## config.mk

```make
export PLATFORM = ihp-sg13g2
export DESIGN_NAME = key_mode_ctrl
export DESIGN_NICKNAME = d
export VERILOG_FILES = /design/src/rtl/key_mode_pkg.sv /design/src/rtl/key_sync.sv /design/src/rtl/key_mode_ctrl.sv
export SDC_FILE = /design/constraint.sdc
export NUM_CORES = 1
export LEC_CHECK = 0
export BUFFER_PORTS_ARGS = -buffer_cell sg13g2_buf_1
export CORE_MARGIN = 20
export CORE_UTILIZATION = 60
export CTS_BUF_LIST = sg13g2_buf_16
export CTS_CLUSTER_DIAMETER = 40
export CTS_CLUSTER_SIZE = 4
export DETAILED_ROUTE_END_ITERATION = 8
export PLACE_DENSITY = 0.8
export SYNTH_ARGS = -nofsm -noshare
export SYNTH_HDL_FRONTEND = slang
export SYNTH_HIERARCHICAL = 1
export SYNTH_SLANG_ARGS = --single-unit
```

## constraint.sdc

```tcl
create_clock -name sys_clk -period 1.5 [get_ports sys_clk]
set_clock_uncertainty 0.05 [all_clocks]
set_input_delay 0.15 -clock sys_clk [delete_from_list [all_inputs] [get_ports sys_clk]]
set_output_delay 0.15 -clock sys_clk [all_outputs]
set_load 0.01 [all_outputs]
```

## src/rtl/key_mode_pkg.sv

```systemverilog
// ============================================================================
// key_mode_pkg : shared LED mode encodings, key FSM state type, counter sizing
// Revision     : 1.0
// ============================================================================
`default_nettype none

package key_mode_pkg;

  // One-hot LED modes, shared with the flow_led pattern engine
  localparam logic [3:0] MODE_1 = 4'b0001;
  localparam logic [3:0] MODE_2 = 4'b0010;
  localparam logic [3:0] MODE_3 = 4'b0100;
  localparam logic [3:0] MODE_4 = 4'b1000;

  typedef enum logic [1:0] {
    IDLE       = 2'd0,
    PRESS_DB   = 2'd1,
    HELD       = 2'd2,
    RELEASE_DB = 2'd3
  } key_state_e;

  // Width needed to hold the values 0..n inclusive (so counters can saturate at n)
  function automatic int unsigned cnt_width(input int unsigned n);
    return (n < 2) ? 1 : $clog2(n + 1);
  endfunction

endpackage

`default_nettype wire

```

## src/rtl/key_sync.sv

```systemverilog
// ============================================================================
// key_sync : two-flop synchroniser for the raw key pin, output is 1 = pressed
// Revision : 1.0
// ============================================================================
`default_nettype none

module key_sync #(
  parameter int KEY_ACTIVE_LOW = 1
) (
  input  logic sys_clk_i,
  input  logic sys_rst_i,
  input  logic key_i,
  output logic pressed_o
);

  localparam logic RELEASED = (KEY_ACTIVE_LOW != 0);

  logic meta_q;
  logic sync_q;

  // Reset to the released pin level so no phantom press follows reset
  always_ff @(posedge sys_clk_i) begin
    if (sys_rst_i) begin
      meta_q <= RELEASED;
      sync_q <= RELEASED;
    end else begin
      meta_q <= key_i;
      sync_q <= meta_q;
    end
  end

  assign pressed_o = sync_q ^ RELEASED;

endmodule

`default_nettype wire

```

## src/rtl/key_mode_ctrl.sv

```systemverilog
// ============================================================================
// key_mode_ctrl : key debounce, press/release pulses and one-hot LED mode reg.
// Optional long-press-to-MODE_1 enabled by defining KEY_MODE_LONG_PRESS_EN.
// Revision      : 1.0
// ============================================================================
`default_nettype none

module key_mode_ctrl
  import key_mode_pkg::*;
#(
  parameter int unsigned DEBOUNCE_CYCLES   = 2_000_000,
  parameter int unsigned LONG_PRESS_CYCLES = 200_000_000,
  parameter int          KEY_ACTIVE_LOW    = 1
) (
  input  logic       sys_clk,
  input  logic       sys_rst,
  input  logic       key_in,
  output logic       key_level,
  output logic       key_press,
  output logic       key_release,
  output logic [3:0] mode,
  output logic       mode_change,
  output logic       long_press
);

  localparam int unsigned      CNT_W   = cnt_width(DEBOUNCE_CYCLES);
  localparam logic [CNT_W-1:0] DB_LAST = CNT_W'(DEBOUNCE_CYCLES - 1);
  localparam logic [CNT_W-1:0] CNT_MAX = '1;

  logic             k;
  key_state_e       state_q, state_d;
  logic [CNT_W-1:0] cnt_q, cnt_d;
  logic             key_level_q, key_level_d;
  logic             key_press_q, key_press_d;
  logic             key_release_q, key_release_d;
  logic [3:0]       mode_q, mode_d;
  logic             mode_change_q, mode_change_d;
  logic             long_hit;

  key_sync #(
    .KEY_ACTIVE_LOW (KEY_ACTIVE_LOW)
  ) u_key_sync (
    .sys_clk_i (sys_clk),
    .sys_rst_i (sys_rst),
    .key_i     (key_in),
    .pressed_o (k)
  );

  always_ff @(posedge sys_clk) begin
    if (sys_rst) begin
      state_q       <= IDLE;
      cnt_q         <= '0;
      key_level_q   <= 1'b0;
      key_press_q   <= 1'b0;
      key_release_q <= 1'b0;
      mode_q        <= MODE_1;
      mode_change_q <= 1'b0;
    end else begin
      state_q       <= state_d;
      cnt_q         <= cnt_d;
      key_level_q   <= key_level_d;
      key_press_q   <= key_press_d;
      key_release_q <= key_release_d;
      mode_q        <= mode_d;
      mode_change_q <= mode_change_d;
    end
  end

  always_comb begin
    state_d = state_q;
    cnt_d   = cnt_q;
    case (state_q)
      IDLE: begin
        if (k) begin
          state_d = PRESS_DB;
          cnt_d   = '0;
        end
      end
      PRESS_DB: begin
        if (!k) begin
          state_d = IDLE;
          cnt_d   = '0;
        end else if (cnt_q == DB_LAST) begin
          state_d = HELD;
          cnt_d   = '0;
        end else begin
          cnt_d = (cnt_q == CNT_MAX) ? cnt_q : cnt_q + CNT_W'(1);
        end
      end
      HELD: begin
        if (!k) begin
          state_d = RELEASE_DB;
          cnt_d   = '0;
        end
      end
      RELEASE_DB: begin
        if (k) begin
          state_d = HELD;
          cnt_d   = '0;
        end else if (cnt_q == DB_LAST) begin
          state_d = IDLE;
          cnt_d   = '0;
        end else begin
          cnt_d = (cnt_q == CNT_MAX) ? cnt_q : cnt_q + CNT_W'(1);
        end
      end
      default: begin
        state_d = IDLE;
        cnt_d   = '0;
      end
    endcase
  end

  // Outputs are registered, so pulses appear the cycle after the deciding edge
  always_comb begin
    key_level_d   = key_level_q;
    key_press_d   = 1'b0;
    key_release_d = 1'b0;
    mode_d        = mode_q;
    mode_change_d = 1'b0;
    if (state_q == PRESS_DB && k && cnt_q == DB_LAST) begin
      key_level_d   = 1'b1;
      key_press_d   = 1'b1;
      mode_d        = {mode_q[2:0], mode_q[3]};
      mode_change_d = 1'b1;
    end
    if (state_q == RELEASE_DB && !k && cnt_q == DB_LAST) begin
      key_level_d   = 1'b0;
      key_release_d = 1'b1;
    end
    if (long_hit) begin
      mode_d        = MODE_1;
      mode_change_d = (mode_q != MODE_1);
    end
  end

`ifdef KEY_MODE_LONG_PRESS_EN
  localparam int unsigned       HOLD_W    = cnt_width(LONG_PRESS_CYCLES);
  localparam logic [HOLD_W-1:0] HOLD_LAST = HOLD_W'(LONG_PRESS_CYCLES - 1);
  localparam logic [HOLD_W-1:0] HOLD_SAT  = HOLD_W'(LONG_PRESS_CYCLES);

  logic [HOLD_W-1:0] hold_cnt_q, hold_cnt_d;
  logic              long_press_q;

  // Saturating past the trigger value guarantees a single pulse per hold
  always_comb begin
    hold_cnt_d = '0;
    if (state_q == HELD && state_d == HELD) begin
      hold_cnt_d = (hold_cnt_q == HOLD_SAT) ? hold_cnt_q : hold_cnt_q + HOLD_W'(1);
    end
  end

  assign long_hit = (state_q == HELD) && (hold_cnt_q == HOLD_LAST);

  always_ff @(posedge sys_clk) begin
    if (sys_rst) begin
      hold_cnt_q   <= '0;
      long_press_q <= 1'b0;
    end else begin
      hold_cnt_q   <= hold_cnt_d;
      long_press_q <= long_hit;
    end
  end

  assign long_press = long_press_q;
`else
  assign long_hit   = 1'b0;
  assign long_press = 1'b0;
`endif

  assign key_level   = key_level_q;
  assign key_press   = key_press_q;
  assign key_release = key_release_q;
  assign mode        = mode_q;
  assign mode_change = mode_change_q;

endmodule

`default_nettype wire

```

Word level (Yosys, flattened, before mapping)
Cells that the tools add are included.
{"block": "op_classes", "n_addsub": 1, "n_eq_ne": 9, "mux": 16, "n_bitwise": 1, "n_reduce_logical": 8}
{"operator": "$mux 21", "count": 6}
{"operator": "$pmux 21 s4", "count": 1}
{"operator": "$eq 21x21->1 const B", "count": 2}
{"operator": "$add 21x1->21 const B", "count": 1}
{"operator": "$mux 2", "count": 6}
{"operator": "$pmux 2 s4", "count": 1}
{"operator": "$eq 2x2->1 const B", "count": 2}
{"operator": "$logic_and 1x1->1", "count": 4}
{"operator": "$reduce_and 4->1", "count": 1}
{"operator": "$ne 3x2->1 const B", "count": 1}
{"operator": "$ne 3x3->1 const B", "count": 1}
{"operator": "$eq 2x1->1 const B", "count": 1}
{"operator": "$logic_not 2->1", "count": 1}
{"operator": "$mux 1", "count": 2}
{"operator": "$ne 2x1->1 const B", "count": 1}
{"operator": "$ne 2x2->1 const B", "count": 1}
{"operator": "$reduce_and 2->1", "count": 1}
{"operator": "$reduce_or 2->1", "count": 1}
{"operator": "$not 1->1", "count": 1}
{"block": "word_totals", "ff_bits": 32, "input_bits": 3, "output_inout_bits": 9, "wordCells": 43}

Longest topological paths before layout
{"block": "depth", "depth_word": 5, "ltp_mapped": 7, "depth_no_buf": 6}

By module
Netlist, hierarchy kept.
{"mod": "key_mode_ctrl", "n_inst": 1, "cells_each": 229, "area_each_um2": 3383.6, "seq_area_each_um2": 1469.7}
{"mod": "key_sync", "n_inst": 1, "cells_each": 6, "area_each_um2": 128.8, "seq_area_each_um2": 98.0}

Least setup slack after synthesis
OpenSTA, ideal clock, no wires.
{"block": "synth_path", "path_type": "flip-flop to flip-flop", "from": "register cnt_q[18]", "to": "register mode_q[3], in the netlist mode[3]", "arrival_time_ps": 1154, "required_ps": 1328, "setup_slack_ps": 174, "stages_incl_launch_ff": 7, "n_path_buf": 1, "synth_period_minus_slack_ps": 1326, "cell_sequence": "dfrbpq_1 > nand4_1 > nor4_2 > nand3_1 > buf_4 > nor3_2 > mux2_1"}
{"block": "synth_between", "elab_chain_cells": 2}
{"element": "start: declaration", "line_no": "key_mode_ctrl.sv:32", "source": "logic [CNT_W-1:0] cnt_q, cnt_d;"}
{"element": "start signal: assignment", "line_no": "key_mode_ctrl.sv:60", "source": "cnt_q <= cnt_d;"}
{"element": "$eq 21x21->1", "line_no": "key_mode_ctrl.sv:121", "source": "if (state_q == PRESS_DB && k && cnt_q == DB_LAST) begin"}
{"element": "$logic_and 1x1->1", "line_no": "key_mode_ctrl.sv:121"}
{"element": "end signal: assignment", "line_no": "key_mode_ctrl.sv:64", "source": "mode_q <= mode_d;"}
{"element": "end: declaration", "line_no": "key_mode_ctrl.sv:36", "source": "logic [3:0] mode_q, mode_d;"}
Every way passes these cells.
A chain may end at the register's enable or synchronous reset.

Worst setup path in the final report
{"block": "layout_path", "from": "register cnt_q[3]", "to": "register cnt_q[19]"}
{"block": "layout_between", "elab_chain_cells": 5, "elab_cells_between_ends": 8, "cone_classes": "add/sub: 1; eq/ne: 2; mux: 5"}
{"element": "$add 21x1->21 or $eq 21x21->1 (tied branches)", "line_no": "key_mode_ctrl.sv:87, key_mode_ctrl.sv:104"}
{"element": "$mux 21", "line_no": "key_mode_ctrl.sv:87, key_mode_ctrl.sv:104"}
{"element": "$mux 21 (*)", "line_no": "key_mode_ctrl.sv:83, key_mode_ctrl.sv:100"}
{"element": "$mux 21, on equally long branches", "line_no": "key_mode_ctrl.sv:97, key_mode_ctrl.sv:80"}
{"element": "$pmux 21 s4 (*)", "line_no": "key_mode_ctrl.sv:72", "source": "case (state_q)"}
Every way passes the cells marked *; elsewhere a longest branch is shown, timed or not.

==> key figures <==
Placed design
  • Routability cong.: 0.484
  • Post-Place Cells: 290
  • Setup WS pre-CTS: 8.46 ps
  • HPWL Detailed: 4480 um
  • Number of buffers added on ports: 10
  • Placed Area: 3890 sq um

Finish
  • Ant diodes: 0
  • Nets: 307
  • Synthesis-to-finish area growth: 23.5%
  • Non-Filler Instances: 302
  • Final instance area: 4340 sq um
  • Fill cell count: 229
  • Layout cell share with drive strength beyond 1: 0.0762
  • Post-layout util: 0.791

Die
  • Core area: 5480 sq um
  • Initial Utilization: 0.641
  • Rows: 19
  • Die area: 13600 sq um
  • Top-Level Pins: 12
  • N_taps: 0
  • Die height: 117 um
  • Width of the die: 117 um

Timing
  • Max-slew headroom: 0.900
  • Fin crit share: 0.944
  • Pins over their fanout limit: 0
  • Endpoints failing hold: 0
  • Min Tclk post-route: 1420 ps
  • Final setup vio count: 0
  • Final Max Tran Viols: 0
  • Least-Margin Pin Slew: 251 ps
  • Hold_ws: 117 ps
  • Fmax: 707 MHz
  • Worst setup margin: 84.7 ps

Critical path
  • CP startpoint kind: flop
  • Top delay family on crit path: simple AND/OR/NAND/NOR gates
  • Worst Path Required: 1470 ps
  • Crit path DAT: 1380 ps
  • Crit-path cells: nand4_1 -> buf_2 -> buf_1 -> nor3_2 -> and3_1 -> nand3_1 -> a221oi_1
  • Critical path's slowest cell: dfrbpq_1
  • Worst Path Buf+Inv: 2
  • Crit-path max cell delay: 200 ps
  • CP Class: flop to flop
  • Crit. End Element: flop
  • Crit Path Max Fanout: 5

Pwr
  • Pwr Density: 545 nW/um^2
  • Leak: 98.3 nW
  • Max VDD drop: 4520 uV

Synth
  • Post-Syn Area per Cell: 14.9 sq um
  • Dominant synthesized flop cell: dfrbpq_1
  • Sequential-to-total area share from yosys stat: 0.446
  • Cells after Synth: 235
  • Number of distinct library cells after synthesis: 32
  • Yosys synthesis warning count: 4
  • Post-synthesis cell area: 3510 sq um
  • Synthesized flop and latch total: 32

CTS
  • TritonCTS clock tree: done
  • Num Clock Sinks: 32
  • CTS buffer count: 9
  • Clock tree buffer depth: 2
  • CTS clk-pin slew, worst paths: 20 ps
  • CTS Root Cell: buf_16
  • H-tree levels: 3
  • Skew-Pair Late Insertion Delay: 160 ps

Run status
  • Status: finished clean

Hold path
  • Min-Delay Path Class: primary input to flop

Drt
  • Antenna-violating nets left: 0
  • DR DRC count: 0
  • Wirelength, routed: 6330 um
  • Routed vias: 1877
  • Initial DRC count: 107
  • Vias per cell: 6.22
  • WL per Instance: 21.0 um
  • Drt pass-1 iters: 4

Global routing
  • Largest net degree at the start of global routing: 9
  • Initial antenna violation count: 0
  • Number of global-route vias before repair: 1826
  • First-pass GRT wire length: 10400 um
  • Grt ovf: 0
  • Total track usage: 0.0664

Flow run
  • Max-Cap Viols: 0
==> metrics by stage <==
stage               power [mW]  setup TNS (ps)
global placement          1.21               0
finish                    2.36               0
detailed placement        1.21               0
CTS                       2.38               0
floorplan                 1.20               0
global route              2.42           -4.62
==> where the power goes <==
part           internal [mW]  switching, mW
sequential              1.16        0.00193
clock                  0.868          0.289
combinational         0.0135         0.0358
total                   2.04          0.327
==> cell usage in the layout, fill, tap and decap left out, types with 7 or more instances in the layout <==
| master | Yosys | routed |
|---|---|---|
| nand3_1 | 13 | 13 |
| nor2_1 | 10 | 10 |
| nand2b_1 | 11 | 11 |
| o21ai_1 | 23 | 23 |
| mux2_1 | 7 | 7 |
| a22oi_1 | 7 | 7 |
| a21oi_1 | 27 | 27 |
| nor3_1 | 13 | 13 |
| buf_16 | 0 | 9 |
| nand2_1 | 17 | 17 |
| tiehi | 2 | 32 |
| nand4_1 | 7 | 7 |
| buf_1 | 12 | 35 |
| buf_2 | 1 | 7 |
| dfrbpq_1 | 32 | 31 |
| inv_1 | 12 | 12 |
==> layer usage <==
layer	track usage	up-vias	wire (um)
Metal5	0	-	0
Metal4	0.00138	0	317
Metal3	0.105	70	2690
Metal2	0.167	844	3320
Metal1	-	963	-
==> path summary, 6_finish.rpt <==
| check | cells after the start | slack (ps) | start | to |
|---|---|---|---|---|
| worst max-delay path | 7 | 80 | cnt_q[3] | cnt_q[19] |
| worst min-delay path | 2 | 120 | key_in | u_key_sync/meta_q |
| worst max register to register | 7 | 80 | cnt_q[3] | cnt_q[19] |
| worst min register to register | 1 | 230 | u_key_sync/meta_q | u_key_sync/sync_q |
==> what timing repair did <==
| action | CTS | global route |
|---|---|---|
| gates cloned | 0 | 0 |
| pin swaps | 0 | 3 |
| setup buffers | 0 | 3 |
| gates resized for setup | 2 | 4 |
| hold buffers | 0 | 0 |
| endpoints found under the setup margin | 2 | 16 |
==> cells by family after synthesis <==
logic type	share of synthesized area
compound gates	0.167
xor+xnor	0.00413
buf+inv	0.0568
flops	0.446
mux	0.0362
other cells	0.00620
simple gates	0.284
==> sequential cells by signal, summed over array words and instances (netlist names) <==
signal             cells
key_release            1
key_level              1
cnt_q                 21
u_key_sync/sync_q      1
state_q                2
u_key_sync/meta_q      1
mode_change            1
mode                   4
==> cell type report <==
cell class | count | area, sq um | area share
Inverter | 12 | 65.3 | 0.0151
Clock buffer | 9 | 408 | 0.0941
Tie cell | 33 | 240 | 0.0552
Sequential cell | 32 | 1570 | 0.362
Multi-Input combinational cell | 173 | 1720 | 0.397
Timing Repair Buffer | 43 | 332 | 0.0765
==> Yosys cell counts, drive strengths merged (6+ instances only) <==
library cell | instances | share of area
a21oi | 27 | 0.070
a22oi | 7 | 0.022
buf | 15 | 0.038
dfrbpq | 32 | 0.45
inv | 12 | 0.019
mux2 | 7 | 0.036
nand2 | 17 | 0.035
nand2b | 11 | 0.028
nand3 | 13 | 0.034
nand4 | 7 | 0.022
nor2 | 10 | 0.021
nor2b | 6 | 0.015
nor3 | 15 | 0.043
o21ai | 23 | 0.059
or2 | 6 | 0.015
(Power assumes the default switching activity.)
